**config.mk**
```make
export PLATFORM = asap7
export DESIGN_NAME = branch_resolve_unit
export DESIGN_NICKNAME = d
export VERILOG_FILES = /design/src/rtl/branch_resolve_unit.sv
export SDC_FILE = /design/constraint.sdc
export NUM_CORES = 1
export LEC_CHECK = 0
export ABC_AREA = 1
export BUFFER_PORTS_ARGS = -buffer_cell BUFx4_ASAP7_75t_R
export CAP_MARGIN = 20
export CELL_PAD_IN_SITES_DETAIL_PLACEMENT = 0
export CELL_PAD_IN_SITES_GLOBAL_PLACEMENT = 1
export CORE_MARGIN = 1
export CORE_UTILIZATION = 39
export CORNER = TC
export CTS_CLUSTER_DIAMETER = 40
export DETAILED_ROUTE_END_ITERATION = 16
export GPL_ROUTABILITY_DRIVEN = 1
export MAX_ROUTING_LAYER = M5
export PLACE_DENSITY_LB_ADDON = 0.1
export SYNTH_ARGS = -nofsm -noshare
export SYNTH_HDL_FRONTEND = slang
export SYNTH_SLANG_ARGS = --single-unit
```
**constraint.sdc**
```tcl
# times in ps, capacitances in fF
create_clock -name clk -period 260 [get_ports clk]
set_input_delay 52 -clock clk [delete_from_list [all_inputs] [get_ports clk]]
set_output_delay 52 -clock clk [all_outputs]
set_load 10 [all_outputs]
```
**src/rtl/branch_resolve_unit.sv**
```systemverilog
// Branch resolution at the execute/fetch boundary: captures ALU flags with a condition,
// decides taken/not-taken, and drives the PC redirect, a timed flush, and branch statistics.
module branch_resolve_unit #(
  parameter int FLUSH_CYCLES = 2,
  parameter int CNT_W        = 16
) (
  input  logic             clk,
  input  logic             rst_n,
  input  logic             in_valid,
  output logic             in_ready,
  input  logic [2:0]       cond,
  input  logic [31:0]      target,
  input  logic             zero,
  input  logic             negative,
  input  logic             positive,
  output logic             redirect_valid,
  output logic [31:0]      redirect_pc,
  output logic             flush,
  output logic             flag_err,
  output logic [CNT_W-1:0] branch_count,
  output logic [CNT_W-1:0] taken_count
);

  typedef enum logic [1:0] {
    IDLE,
    RESOLVE,
    FLUSH
  } state_t;

  state_t     state, state_next;
  logic [3:0] flush_cnt, flush_cnt_next;
  logic       taken_q, branch_q, err_q;
  logic       taken_now, accept;

  assign accept = in_valid && in_ready;

  always_comb begin
    taken_now = 1'b0;
    unique case (cond)
      3'b000: taken_now = 1'b0;
      3'b001: taken_now = zero;
      3'b010: taken_now = !zero;
      3'b011: taken_now = negative;
      3'b100: taken_now = positive;
      3'b101: taken_now = zero || negative;
      3'b110: taken_now = zero || positive;
      3'b111: taken_now = 1'b1;
    endcase
  end

  always_ff @(posedge clk) begin
    if (!rst_n) begin
      state     <= IDLE;
      flush_cnt <= 4'd0;
    end else begin
      state     <= state_next;
      flush_cnt <= flush_cnt_next;
    end
  end

  // in_valid is used directly here; in_ready is fixed by the state branch we are in.
  always_comb begin
    state_next     = state;
    flush_cnt_next = flush_cnt;
    in_ready       = 1'b0;
    redirect_valid = 1'b0;
    flush          = 1'b0;
    flag_err       = 1'b0;
    unique case (state)
      IDLE: begin
        in_ready = 1'b1;
        if (in_valid) state_next = RESOLVE;
      end
      RESOLVE: begin
        flag_err = err_q;
        if (taken_q) begin
          redirect_valid = 1'b1;
          flush          = 1'b1;
          if (FLUSH_CYCLES > 1) begin
            state_next     = FLUSH;
            flush_cnt_next = 4'(FLUSH_CYCLES - 1);
          end else begin
            state_next = IDLE;
          end
        end else begin
          in_ready = 1'b1;
          if (!in_valid) state_next = IDLE;
        end
      end
      FLUSH: begin
        flush          = 1'b1;
        flush_cnt_next = flush_cnt - 4'd1;
        if (flush_cnt <= 4'd1) state_next = IDLE;
      end
      default: state_next = IDLE;
    endcase
  end

  // redirect_pc only loads for taken requests so it holds across not-taken ones.
  always_ff @(posedge clk) begin
    if (!rst_n) begin
      taken_q      <= 1'b0;
      branch_q     <= 1'b0;
      err_q        <= 1'b0;
      redirect_pc  <= 32'd0;
      branch_count <= '0;
      taken_count  <= '0;
    end else begin
      if (accept) begin
        taken_q  <= taken_now;
        branch_q <= (cond != 3'b000);
        err_q    <= !$onehot({zero, negative, positive});
        if (taken_now) redirect_pc <= target;
      end
      if (state == RESOLVE) begin
        if (branch_q && (branch_count != '1)) branch_count <= branch_count + 1'b1;
        if (taken_q && (taken_count != '1)) taken_count <= taken_count + 1'b1;
      end
    end
  end

endmodule

```
### Yosys cells after proc, flatten, opt, wreduce, memory -nomap -nowiden

Index checks and enable logic that the tools add are counted.

| storage, ports and cells | value |
|---|---|
| flip-flop bits (word level) | 73 |

| operators by class | value |
|---|---|
| $add $sub $neg | 5 |
| order comparisons | 1 |
| eq/ne operators | 16 |
| muxes and demuxes | 14 |
| reduce and logical (&&, ||, !) cells | 16 |

Operator list:

| kind | number |
|---|---|
| 16-bit by 1-bit adder with 16-bit output, second input constant | 2 |
| 16-bit != test, second input constant | 2 |
| 3-bit equality test, second input constant | 4 |
| 2-bit 2-to-1 mux | 4 |
| 1-bit case mux with 8 select lines | 1 |
| 4-bit case mux with 2 select lines | 1 |
| 2-bit AND reduction | 4 |
| 3-bit by 2-bit equality test with 1-bit output, second input constant | 2 |
| 2-bit != test, second input constant | 3 |
| 2-bit case mux with 3 select lines | 1 |
| 2-bit by 1-bit equality test with 1-bit output, second input constant | 2 |
| 4-bit by 1-bit <= comparator with 1-bit output, second input constant | 1 |
| 1-bit 2-to-1 mux | 4 |
| 4-bit 2-to-1 mux | 1 |
| 1-bit case mux with 2 select lines | 2 |
| 4-bit by 1-bit subtractor with 4-bit output, second input constant | 1 |
| 3-bit by 1-bit equality test with 1-bit output, second input constant | 1 |
| 1-bit logical AND | 3 |
| 3-bit logical NOT | 1 |
| 3-bit != test, second input constant | 1 |
| 3-bit AND reduction | 1 |
| 3-bit nonzero test | 1 |
| 1-bit by 1-bit adder with 2-bit output | 1 |
| 2-bit by 1-bit adder with 2-bit output | 1 |
| 5 further kinds | 7 |

### Longest topological paths before layout

Gate-level depths: netlist (run 1).

| logic depth | value |
|---|---|
| word-level depth | 4 |
| mapped depth | 9 |

### Worst setup path before layout (run 1)

Ideal clock, no wire load.

| timing | value |
|---|---|
| path kind | reg2reg |
| start | register taken_count[4] |
| end | register taken_count[6] |
| library setup time | 20.9 ps |
| data arrival time | 288.4 ps |
| data required time | 239.1 ps |
| slack | -49.3 ps |
| stages on the path, launching flop included | 9 |
| buffers on the path | 0 |
| clock period less this slack | 309.3 ps |
| path through | DFFHQNx1 INVx1 NAND3x1 NOR2x1 NAND2x2 NAND2x2 NOR2x1 NOR2x1 NOR2x1 |

| between the ends | value |
|---|---|
| longest elaborated chain between the ends | 3 |
| elaborated cells between the ends (all ways) | 4 |
| those cells by class | 1 x add/sub; 1 x eq/ne; 2 x reduce/logical |

RTL lines:

| element | line | source |
|---|---|---|
| start: declaration | 21 | `output logic [CNT_W-1:0] taken_count` |
| start signal: assignment | 117 | `if (taken_q && (taken_count != '1)) taken_count <= taken_count + 1'b1;` |
| branches (longest 3 deep; another with 16-bit by 1-bit adder with 16-bit output) | -- |  |

Parallel ways; which one is timed is not known.
A chain may end at the register's enable or synchronous reset.

### Worst setup path after layout (run 1)

| timing | value |
|---|---|
| start | register state[0] |
| end | output in_ready |

| between the ends | value |
|---|---|
| longest elaborated chain between the ends | 2 |
| elaborated cells between the ends (all ways) | 3 |
| those cells by class | 1 x eq/ne; 1 x mux; 1 x reduce/logical |

RTL lines:

| element | line | source |
|---|---|---|
| start: declaration | 30 | `state_t state, state_next;` |
| start signal: assignment | 56 | `state <= state_next;` |
| 2-bit by 1-bit equality test with 1-bit output / 2-bit logical NOT (equally long branches) | 69 | `unique case (state)` |
| 1-bit case mux with 2 select lines (*) | 69 |  |
| end: declaration | 10 | `output logic in_ready,` |

Mark *: on every way between the ends. The rest lies on a longest branch, timed or not.

==> impl_metrics.env, run 1 <==
export IMPL_status="finished, violations left"
export IMPL_violations="negative setup slack"
export IMPL_maxSlewHeadroom_pct=73.15
export IMPL_synth_seq_cells=73
export IMPL_numCtsBuffers=9
export IMPL_htree_levels=3
export IMPL_internal_power_uw=519.7
export IMPL_rsz0062_at_grt="yes"
export IMPL_drt_iter0_drc=69
export IMPL_viasPerCell=5.980
export IMPL_peakVddDrop_mv=2.747
export IMPL_power_uw=759.5
export IMPL_nets=690
export IMPL_fmax_mhz=3641
export IMPL_period_minus_slack_ps=274.7
export IMPL_p_leak_uw=0.08812
export IMPL_hold_viol=0
export IMPL_finalWorstSetupSlack_ps=-14.68
export IMPL_grt_max_degree=34
export IMPL_dpl_cell_count=708
export IMPL_routabilityCongestion=0.5796
export IMPL_whs_ps=19.58
export IMPL_use_m2_pct=17.13
export IMPL_maxCapViolCount=0
export IMPL_synth_avg_cell_area_sq_um=0.1254
export IMPL_wl_per_cell_microns=1.755
export IMPL_critPathRequiredTime_ps=208
export IMPL_path_max_fanout=3
export IMPL_grt_pass1_vias=4338
export IMPL_crit_chain="NOR2x2 > BUFx6f > NOR2x2 > BUFx6f"
export IMPL_cts_root_buffer="BUFx4"
export IMPL_grt_overflow_total=0
export IMPL_hpwl_microns=967.2
export IMPL_clockPowerShare_pct=26.8
export IMPL_cts_tree="done"
export IMPL_ys_types=28
export IMPL_swShare_pct=31.56
export IMPL_cp_start_kind="flop"
export IMPL_grt_usage_pct=9.795
export IMPL_grtUsagem3_pct=14.49
export IMPL_synth_cells=489
export IMPL_drive_gt1_share_pct=40.40
export IMPL_die_y_microns=14.54
export IMPL_cts_buffer_depth=2
export IMPL_drcViolationCount=0
export IMPL_syn_nets=530
export IMPL_ant_nets=0
export IMPL_dr_pass1_iters=3
export IMPL_antennaDiodeCount=0
export IMPL_fin_skew_ps=4.353
export IMPL_p_per_area_nw_per_um2=8891
export IMPL_portBuffers=108
export IMPL_die_area_sq_um=211.4
export IMPL_grt_util_m4_pct=1.878
export IMPL_cp_slowest_stage_delay_ps=70
export IMPL_seq_power_share_pct=46.0
export IMPL_worstMarginPinSlew_ps=85.93
export IMPL_worstPathArrival_ps=223
export IMPL_core_area_sq_um=154.9
export IMPL_area_growth_synth_to_final_pct=39.27
export IMPL_cts_sinks=73
export IMPL_drv_slew=0
export IMPL_yosysWarnings=1
export IMPL_min_period_over_period_pct=105.6
export IMPL_power_switching_uw=239.7
export IMPL_initial_core_util_pct=39.59
export IMPL_grt_busiest_layer="M2"
export IMPL_num_vias=4443
export IMPL_power_frac_comb_pct=27.2
export IMPL_syn_cell_area_sq_um=61.34
export IMPL_clock_latency_ps=64
export IMPL_dieWidth_microns=14.54
export IMPL_io_pins=109
export IMPL_fillCellCount=859
export IMPL_endpoint_kind="primary output"
export IMPL_setup_violations=33
export IMPL_hp_class="input pin to flop"
export IMPL_synth_seq_area_share_pct=34.70
export IMPL_wl_microns=1304
export IMPL_clk_pin_slew_ps=23
export IMPL_fin_cells=743
export IMPL_path_class="flop to primary output"
export IMPL_num_rows=46
export IMPL_slowest_stage="DFFHQNx1"
export IMPL_fin_util_pct=55.14
export IMPL_grt_pass1_wl_microns=2045
area by class of cell:
type,instances,area (sq um),share of cell area (%)
Multi-Input combinational cell,298,36.11,42.28
Sequential cell,73,21.29,24.92
Timing Repair Buffer,172,19.45,22.77
Inverter,95,4.505,5.274
Tap cell,92,2.683,3.140
Clock buffer,13,1.385,1.621
routing by layer:
layer,vias to the layer above,wire length (microns)
M3,179,619
M7,-,0
M6,0,0
M1,1859,-
M4,65,72
M2,2340,553
M5,0,58
cells in the mapped netlist (all sizes together):
master,number,area [sq um]
NAND2,41,3.820
OR3,7,0.6124
XOR2,7,1.123
AND3,13,1.137
BUF,23,1.968
NAND3,37,5.934
NOR2,39,3.645
INV,95,4.257
OAI21,48,5.599
DFFHQN,73,21.29
AO21,10,0.8748
XNOR2,1,0.1604
AOI21,60,6.998
AND4,2,0.2041
AOI211,2,0.3499
AND2,9,0.8456
NOR3,5,0.8019
OA211,4,0.4666
OA21,8,0.8165
OR2,5,0.4374
state kept, by name, indices dropped and copies added, names as in the netlist:
register	cells
state	2
branch_q	1
redirect_pc	32
err_q	1
flush_cnt	4
branch_count	16
taken_q	1
taken_count	16
timing repair:
action / in CTS / in global routing
setup buffers: 6 / 11
pin swaps: 2 / 15
cloned: 0 / 6
gates resized for setup: 14 / 52
hold buffers: 0 / 0
endpoints found under the setup margin: 6 / 55
worst paths after layout:
path / start / to / slack, ps / cells after the start
max: state[0]$_SDFFE_PN0P_ / in_ready / -15 / 4
min: target[19] / redirect_pc[19]$_SDFFE_PN0P_ / 20 / 3
min reg2reg: branch_count[15]$_SDFFE_PN0P_ / branch_count[15]$_SDFFE_PN0P_ / 54 / 1
max reg2reg: state[0]$_SDFFE_PN0P_ / redirect_pc[12]$_SDFFE_PN0P_ / -6 / 10
stage by stage:
stage | setup TNS, ps | cell area (sq um) | setup slack, ps
global route | -491.3 | 85.42 | -26.28
CTS | -50.05 | 80.06 | -15.83
detailed placement | 0 | 77.74 | 5.266
floorplan | -612.9 | 61.92 | -14.97
finish | -122.6 | 85.42 | -14.68
global placement | 0 | 77.74 | 8.261
worst max-delay path, delay by kind of cell (launching register included):
family,cells,cell delay [ps]
buffers and inverters,2,48
and+or+nand+nor,2,39
DFF,1,70
placed cells by master (no fill, tap or decap), types with 3 or more instances in the layout:
| cell | instances |
|---|---|
| OA211x2 | 4 |
| BUFx6f | 12 |
| XOR2x2 | 7 |
| AND2x2 | 8 |
| INVx2 | 8 |
| BUFx3 | 44 |
| NOR2x1 | 35 |
| NAND3x2 | 15 |
| AO21x1 | 9 |
| AOI21x1 | 60 |
| OR2x2 | 5 |
| OAI21x1 | 48 |
| NAND2x2 | 9 |
| OR3x1 | 7 |
| BUFx4f | 7 |
| BUFx4 | 107 |
| NOR2x2 | 4 |
| DFFHQNx1 | 73 |
| NAND3x1 | 22 |
| INVx3 | 3 |
| OA21x2 | 8 |
| NOR3x1 | 5 |
| BUFx12f | 10 |
| AND3x1 | 12 |
| INVx1 | 81 |
| NAND2x1 | 32 |
logic make-up after synthesis:
| kind of cell | count (synthesis) | synth area share (%) |
|---|---|---|
| flip-flops | 73 | 34.70 |
| buffers and inverters | 118 | 10.15 |
| XOR/XNOR | 8 | 2.092 |
| AND/OR/NAND/NOR | 158 | 28.43 |
| AO/OA/AOI/OAI | 132 | 24.63 |
power groups by stage:
stage               Sequential, uW  Clock (uW)  Combinational, uW
global route                   349         218                214
finish                         349         204                206
global placement               363           0                173
CTS                            349         208                176
detailed placement             363           0                173
floorplan                      363           0                124
No activity file was read; power rests on OpenSTA's default activity.
==> run 2, diff against run 1 <==
--- a/config.mk
+++ b/config.mk
@@ -18,6 +18,7 @@
 export GPL_ROUTABILITY_DRIVEN = 1
 export MAX_ROUTING_LAYER = M5
 export PLACE_DENSITY_LB_ADDON = 0.1
+export SKIP_CTS_REPAIR_TIMING = 1
 export SYNTH_ARGS = -nofsm -noshare
 export SYNTH_HDL_FRONTEND = slang
 export SYNTH_SLANG_ARGS = --single-unit
==> impl_metrics.env, run 2 (synthesis gave the netlist of run 1 again) <==
export IMPL_crit_cells=5
export IMPL_setup_violations=25
export IMPL_slowest_stage="DFFHQNx1"
export IMPL_violations="negative setup slack"
export IMPL_num_vias=4393
export IMPL_endpoint_kind="primary output"
export IMPL_hp_start="target[19]"
export IMPL_num_rows=46
export IMPL_peakVddDrop_mv=2.676
export IMPL_final_cell_mix="BUFx4, INVx1, DFFHQNx1"
export IMPL_ant_nets=0
export IMPL_multiInputGateArea_sq_um=34.15
export IMPL_use_m2_pct=17.11
export IMPL_largest_reg_flops=32
export IMPL_core_area_sq_um=154.9
export IMPL_reg_top3="redirect_pc: 32 flops, branch_count: 16 flops, taken_count: 16 flops"
export IMPL_fillCellCount=877
export IMPL_io_pins=109
export IMPL_finalWorstSetupSlack_ps=-31.74
export IMPL_critPathTopFamily="buffers and inverters"
export IMPL_seqCellArea_sq_um=21.29
export IMPL_hpwl_microns=967.2
export IMPL_dr_pass1_iters=4
export IMPL_p_leak_uw=0.08075
export IMPL_reg2reg_to="redirect_pc[26]$_SDFFE_PN0P_"
export IMPL_whs_path_depth=3
export IMPL_dpl_cell_count=708
export IMPL_grt_usage_pct=9.709
export IMPL_drcViolationCount=0
export IMPL_worstPathArrival_ps=240
export IMPL_crit_chain="INVx1 > BUFx3 > NOR2x1 > AO21x1 > BUFx6f"
export IMPL_path_max_fanout=4
export IMPL_wl_per_cell_microns=1.712
export IMPL_viasPerCell=6.034
export IMPL_period_minus_slack_ps=291.7
export IMPL_maxCapViolCount=0
export IMPL_routabilityCongestion=0.5796
export IMPL_final_common_cell="BUFx4"
export IMPL_cts_buffer_depth=2
export IMPL_cp_num_buf_inv=3
export IMPL_cts_sinks=73
export IMPL_wl_microns=1246
export IMPL_nets=675
export IMPL_path_class="flop to primary output"
export IMPL_fin_skew_ps=4.418
export IMPL_fin_util_pct=51.77
export IMPL_p_per_area_nw_per_um2=9063
export IMPL_min_period_over_period_pct=112.2
export IMPL_grt_pass1_wl_microns=2028
export IMPL_clock_latency_ps=63
export IMPL_portBuffers=108
export IMPL_worstRegToRegCells=10
export IMPL_hold_viol=0
export IMPL_dieWidth_microns=14.54
export IMPL_fin_cells=728
export IMPL_reg2reg_slack_ps=-3
export IMPL_numCtsBuffers=9
export IMPL_cp_start_kind="flop"
export IMPL_status="finished, violations left"
export IMPL_grt_pass1_vias=4301
export IMPL_critPathRequiredTime_ps=208
export IMPL_rsz0062_at_grt="yes"
export IMPL_worstMarginPinSlew_ps=86.61
export IMPL_antennaDiodeCount=0
export IMPL_drv_slew=0
export IMPL_min_to="redirect_pc[19]$_SDFFE_PN0P_"
export IMPL_hp_class="input pin to flop"
export IMPL_htree_levels=3
export IMPL_die_y_microns=14.54
export IMPL_cp_slowest_stage_delay_ps=68
export IMPL_drive_gt1_share_pct=36.79
export IMPL_r2r_start="state[0]$_SDFFE_PN0P_"
export IMPL_grt_max_degree=34
export IMPL_fmax_mhz=3428
export IMPL_grt_util_m4_pct=1.878
export IMPL_clk_pin_slew_ps=23
export IMPL_grt_busiest_layer="M2"
export IMPL_grt_overflow_total=0
export IMPL_initial_core_util_pct=39.59
export IMPL_whs_ps=20.61
export IMPL_area_growth_synth_to_final_pct=30.76
export IMPL_die_area_sq_um=211.4
export IMPL_cts_tree="done"
export IMPL_drt_iter0_drc=79
export IMPL_cts_root_buffer="BUFx4"
export IMPL_grtUsagem3_pct=14.23
export IMPL_maxSlewHeadroom_pct=72.93
export IMPL_top_register="redirect_pc"
-- run 2: how the worst max path moves through the flow --
stage | from | to | slack, ps
final | state[0]$_SDFFE_PN0P_ | flush | -32
after global routing | state[0]$_SDFFE_PN0P_ | flush | -46
after CTS | state[0]$_SDFFE_PN0P_ | redirect_valid | -57
after detailed placement | zero | redirect_pc[21]$_SDFFE_PN0P_ | 5
after global placement | zero | redirect_pc[19]$_SDFFE_PN0P_ | 8
after floorplan | branch_count[1]$_SDFFE_PN0P_ | branch_count[13]$_SDFFE_PN0P_ | -15
-- run 2: area by class of cell --
cell class	count	area share (%)
multi-input cells	298	42.57
flip-flops and latches	73	26.54
inverters	95	5.563
repair buffers	157	20.25
clock buffers	13	1.727
well taps	92	3.345
-- run 2: stage by stage --
stage	worst slack (ps)	cell area [sq um]	power, uW	TNS [ps]
floorplan	-14.97	61.92	487.2	-612.9
global placement	8.261	77.74	536.0	0
detailed placement	5.266	77.74	536.8	0
CTS	-56.77	79.13	730.8	-155.4
global route	-45.93	80.20	748.9	-473.0
finish	-31.74	80.20	726.9	-122.5
-- run 2: worst register-to-register path, stage delays in order (launching register included) --
cell and delay [ps]:
DFFHQNx1 70, NOR2x2 23, BUFx3 24, NOR2x2 16, NAND2x2 12, INVx2 12
NAND2x2 12, INVx3 19, BUFx6f 31, NAND3x1 16, AOI21x1 13
-- run 2: routing by layer --
metal	wire length [microns]	up-vias
M5	58	0
M2	541	2303
M1	-	1843
M7	0	-
M6	0	0
M3	576	183
M4	69	64
-- run 2: power breakdown --
group	internal, uW	switching [uW]	total [uW]
Sequential	346	3.82	349
Clock	92.9	110	203
Combinational	62.2	112	174
==> run 3, diff against run 2 <==
--- a/config.mk
+++ b/config.mk
@@ -6,15 +6,15 @@
 export NUM_CORES = 1
 export LEC_CHECK = 0
 export ABC_AREA = 1
-export BUFFER_PORTS_ARGS = -buffer_cell BUFx4_ASAP7_75t_R
 export CAP_MARGIN = 20
 export CELL_PAD_IN_SITES_DETAIL_PLACEMENT = 0
 export CELL_PAD_IN_SITES_GLOBAL_PLACEMENT = 1
 export CORE_MARGIN = 1
-export CORE_UTILIZATION = 39
+export CORE_UTILIZATION = 44
 export CORNER = TC
 export CTS_CLUSTER_DIAMETER = 40
 export DETAILED_ROUTE_END_ITERATION = 16
+export DONT_BUFFER_PORTS = 1
 export GPL_ROUTABILITY_DRIVEN = 1
 export MAX_ROUTING_LAYER = M5
 export PLACE_DENSITY_LB_ADDON = 0.1
==> impl_metrics.env, run 3 (synthesis gave the netlist of run 1 again) <==
export IMPL_dieWidth_microns=13.81
export IMPL_wl_microns=1197
export IMPL_cts_root_buffer="BUFx4"
export IMPL_io_pins=109
export IMPL_largest_reg_flops=32
export IMPL_final_cell_mix="INVx1, DFFHQNx1, AOI21x1"
export IMPL_p_per_area_nw_per_um2=10120
export IMPL_viasPerCell=6.272
export IMPL_numCtsBuffers=9
export IMPL_min_period_over_period_pct=103.3
export IMPL_hp_class="input pin to flop"
export IMPL_cts_sinks=73
export IMPL_worstRegToRegCells=8
export IMPL_clock_latency_ps=63
export IMPL_maxCapViolCount=0
export IMPL_hold_viol=0
export IMPL_grt_busiest_layer="M2"
export IMPL_core_area_sq_um=136.7
export IMPL_setup_violations=3
export IMPL_dr_pass1_iters=4
export IMPL_top_register="redirect_pc"
export IMPL_final_common_cell="INVx1"
export IMPL_drive_gt1_share_pct=31.73
export IMPL_cts_tree="done"
export IMPL_drt_iter0_drc=45
export IMPL_rsz0062_at_grt="yes"
export IMPL_stdcell_area_sq_um=73.83
export IMPL_period_minus_slack_ps=268.6
export IMPL_grt_max_degree=34
export IMPL_grt_pass1_vias=3840
export IMPL_violations="negative setup slack"
export IMPL_path_max_fanout=3
export IMPL_nets=621
export IMPL_grtUsagem3_pct=13.56
export IMPL_place_area_sq_um=67.97
export IMPL_ant_nets=0
export IMPL_finalWorstSetupSlack_ps=-8.558
export IMPL_maxSlewHeadroom_pct=63.66
export IMPL_peakVddDrop_mv=4.022
export IMPL_cts_buffer_depth=2
export IMPL_use_m2_pct=17.15
export IMPL_routabilityCongestion=0.5710
export IMPL_fin_util_pct=54.02
export IMPL_hpwl_microns=906.6
export IMPL_drv_slew=0
export IMPL_htree_levels=3
export IMPL_fillCellCount=773
export IMPL_num_rows=43
export IMPL_drcViolationCount=0
export IMPL_post_place_ws_ps=6.774
export IMPL_endpoint_kind="primary output"
export IMPL_portBuffers=0
export IMPL_reg2reg_slack_ps=11
export IMPL_die_y_microns=13.81
export IMPL_num_vias=4196
export IMPL_whs_path_depth=1
export IMPL_area_growth_synth_to_final_pct=20.37
export IMPL_grt_usage_pct=9.943
export IMPL_worstMarginPinSlew_ps=116.3
export IMPL_whs_ps=6.368
export IMPL_grt_util_m4_pct=3.113
export IMPL_grt_overflow_total=0
export IMPL_p_leak_uw=0.06849
export IMPL_fmax_mhz=3724
export IMPL_critPathRequiredTime_ps=208
export IMPL_grt_pass1_wl_microns=1867
export IMPL_die_area_sq_um=190.6
export IMPL_path_class="flop to primary output"
export IMPL_antennaDiodeCount=0
export IMPL_initial_core_util_pct=44.88
export IMPL_fin_skew_ps=4.222
export IMPL_reg_top3="redirect_pc: 32 flops, branch_count: 16 flops, taken_count: 16 flops"
export IMPL_cp_start_kind="flop"
export IMPL_wl_per_cell_microns=1.789
export IMPL_status="finished, violations left"
export IMPL_clk_pin_slew_ps=23
export IMPL_worstPathArrival_ps=217
run 3: final cells by class:
class | instances | area [sq um] | area share, %
clock buffers | 13 | 1.750 | 2.370
clock inverters | 1 | 0.07290 | 0.09874
inverters | 95 | 4.564 | 6.181
multi-input cells | 298 | 34.15 | 46.25
flip-flops and latches | 73 | 21.29 | 28.83
well taps | 86 | 2.508 | 3.397
repair buffers | 103 | 9.506 | 12.88
run 3: final timing paths:
check                                                    from                            end
worst max-delay path                    state[0]$_SDFFE_PN0P_                          flush
worst min-delay path                                    rst_n             err_q$_SDFFE_PN0P_
worst max register to register   branch_count[1]$_SDFFE_PN0P_   branch_count[0]$_SDFFE_PN0P_
worst min register to register  branch_count[15]$_SDFFE_PN0P_  branch_count[15]$_SDFFE_PN0P_
run 3: where the power goes:
part	total [uW]	switching [uW]	leakage, uW	internal (uW)
clock network	244	116	0.00238	129
registers	349	3.57	0.0161	345
logic	154	109	0.0500	44.9
total	747	228	0.0685	519
run 3: through the flow:
| stage | setup TNS (ps) | total power, uW | std cells |
|---|---|---|---|
| floorplan | -612.9 | 487.2 | 489 |
| global placement | 0 | 497.5 | 611 |
| detailed placement | 0 | 498.1 | 611 |
| CTS | -119.0 | 734.3 | 625 |
| global route | -56.77 | 768.9 | 669 |
| finish | -15.93 | 747.2 | 669 |
run 3: critical path, cell delays in order (launching register included):
cell and delay, ps:
DFFHQNx1 55, BUFx3 24, NOR2x2 17, AO21x1 30, BUFx6f 26
run 3: routing by layer:
layer,vias up,routed length (microns)
M1,1736,-
M2,2197,505
M3,189,523
M4,74,93
M5,0,75
M6,0,0
M7,-,0
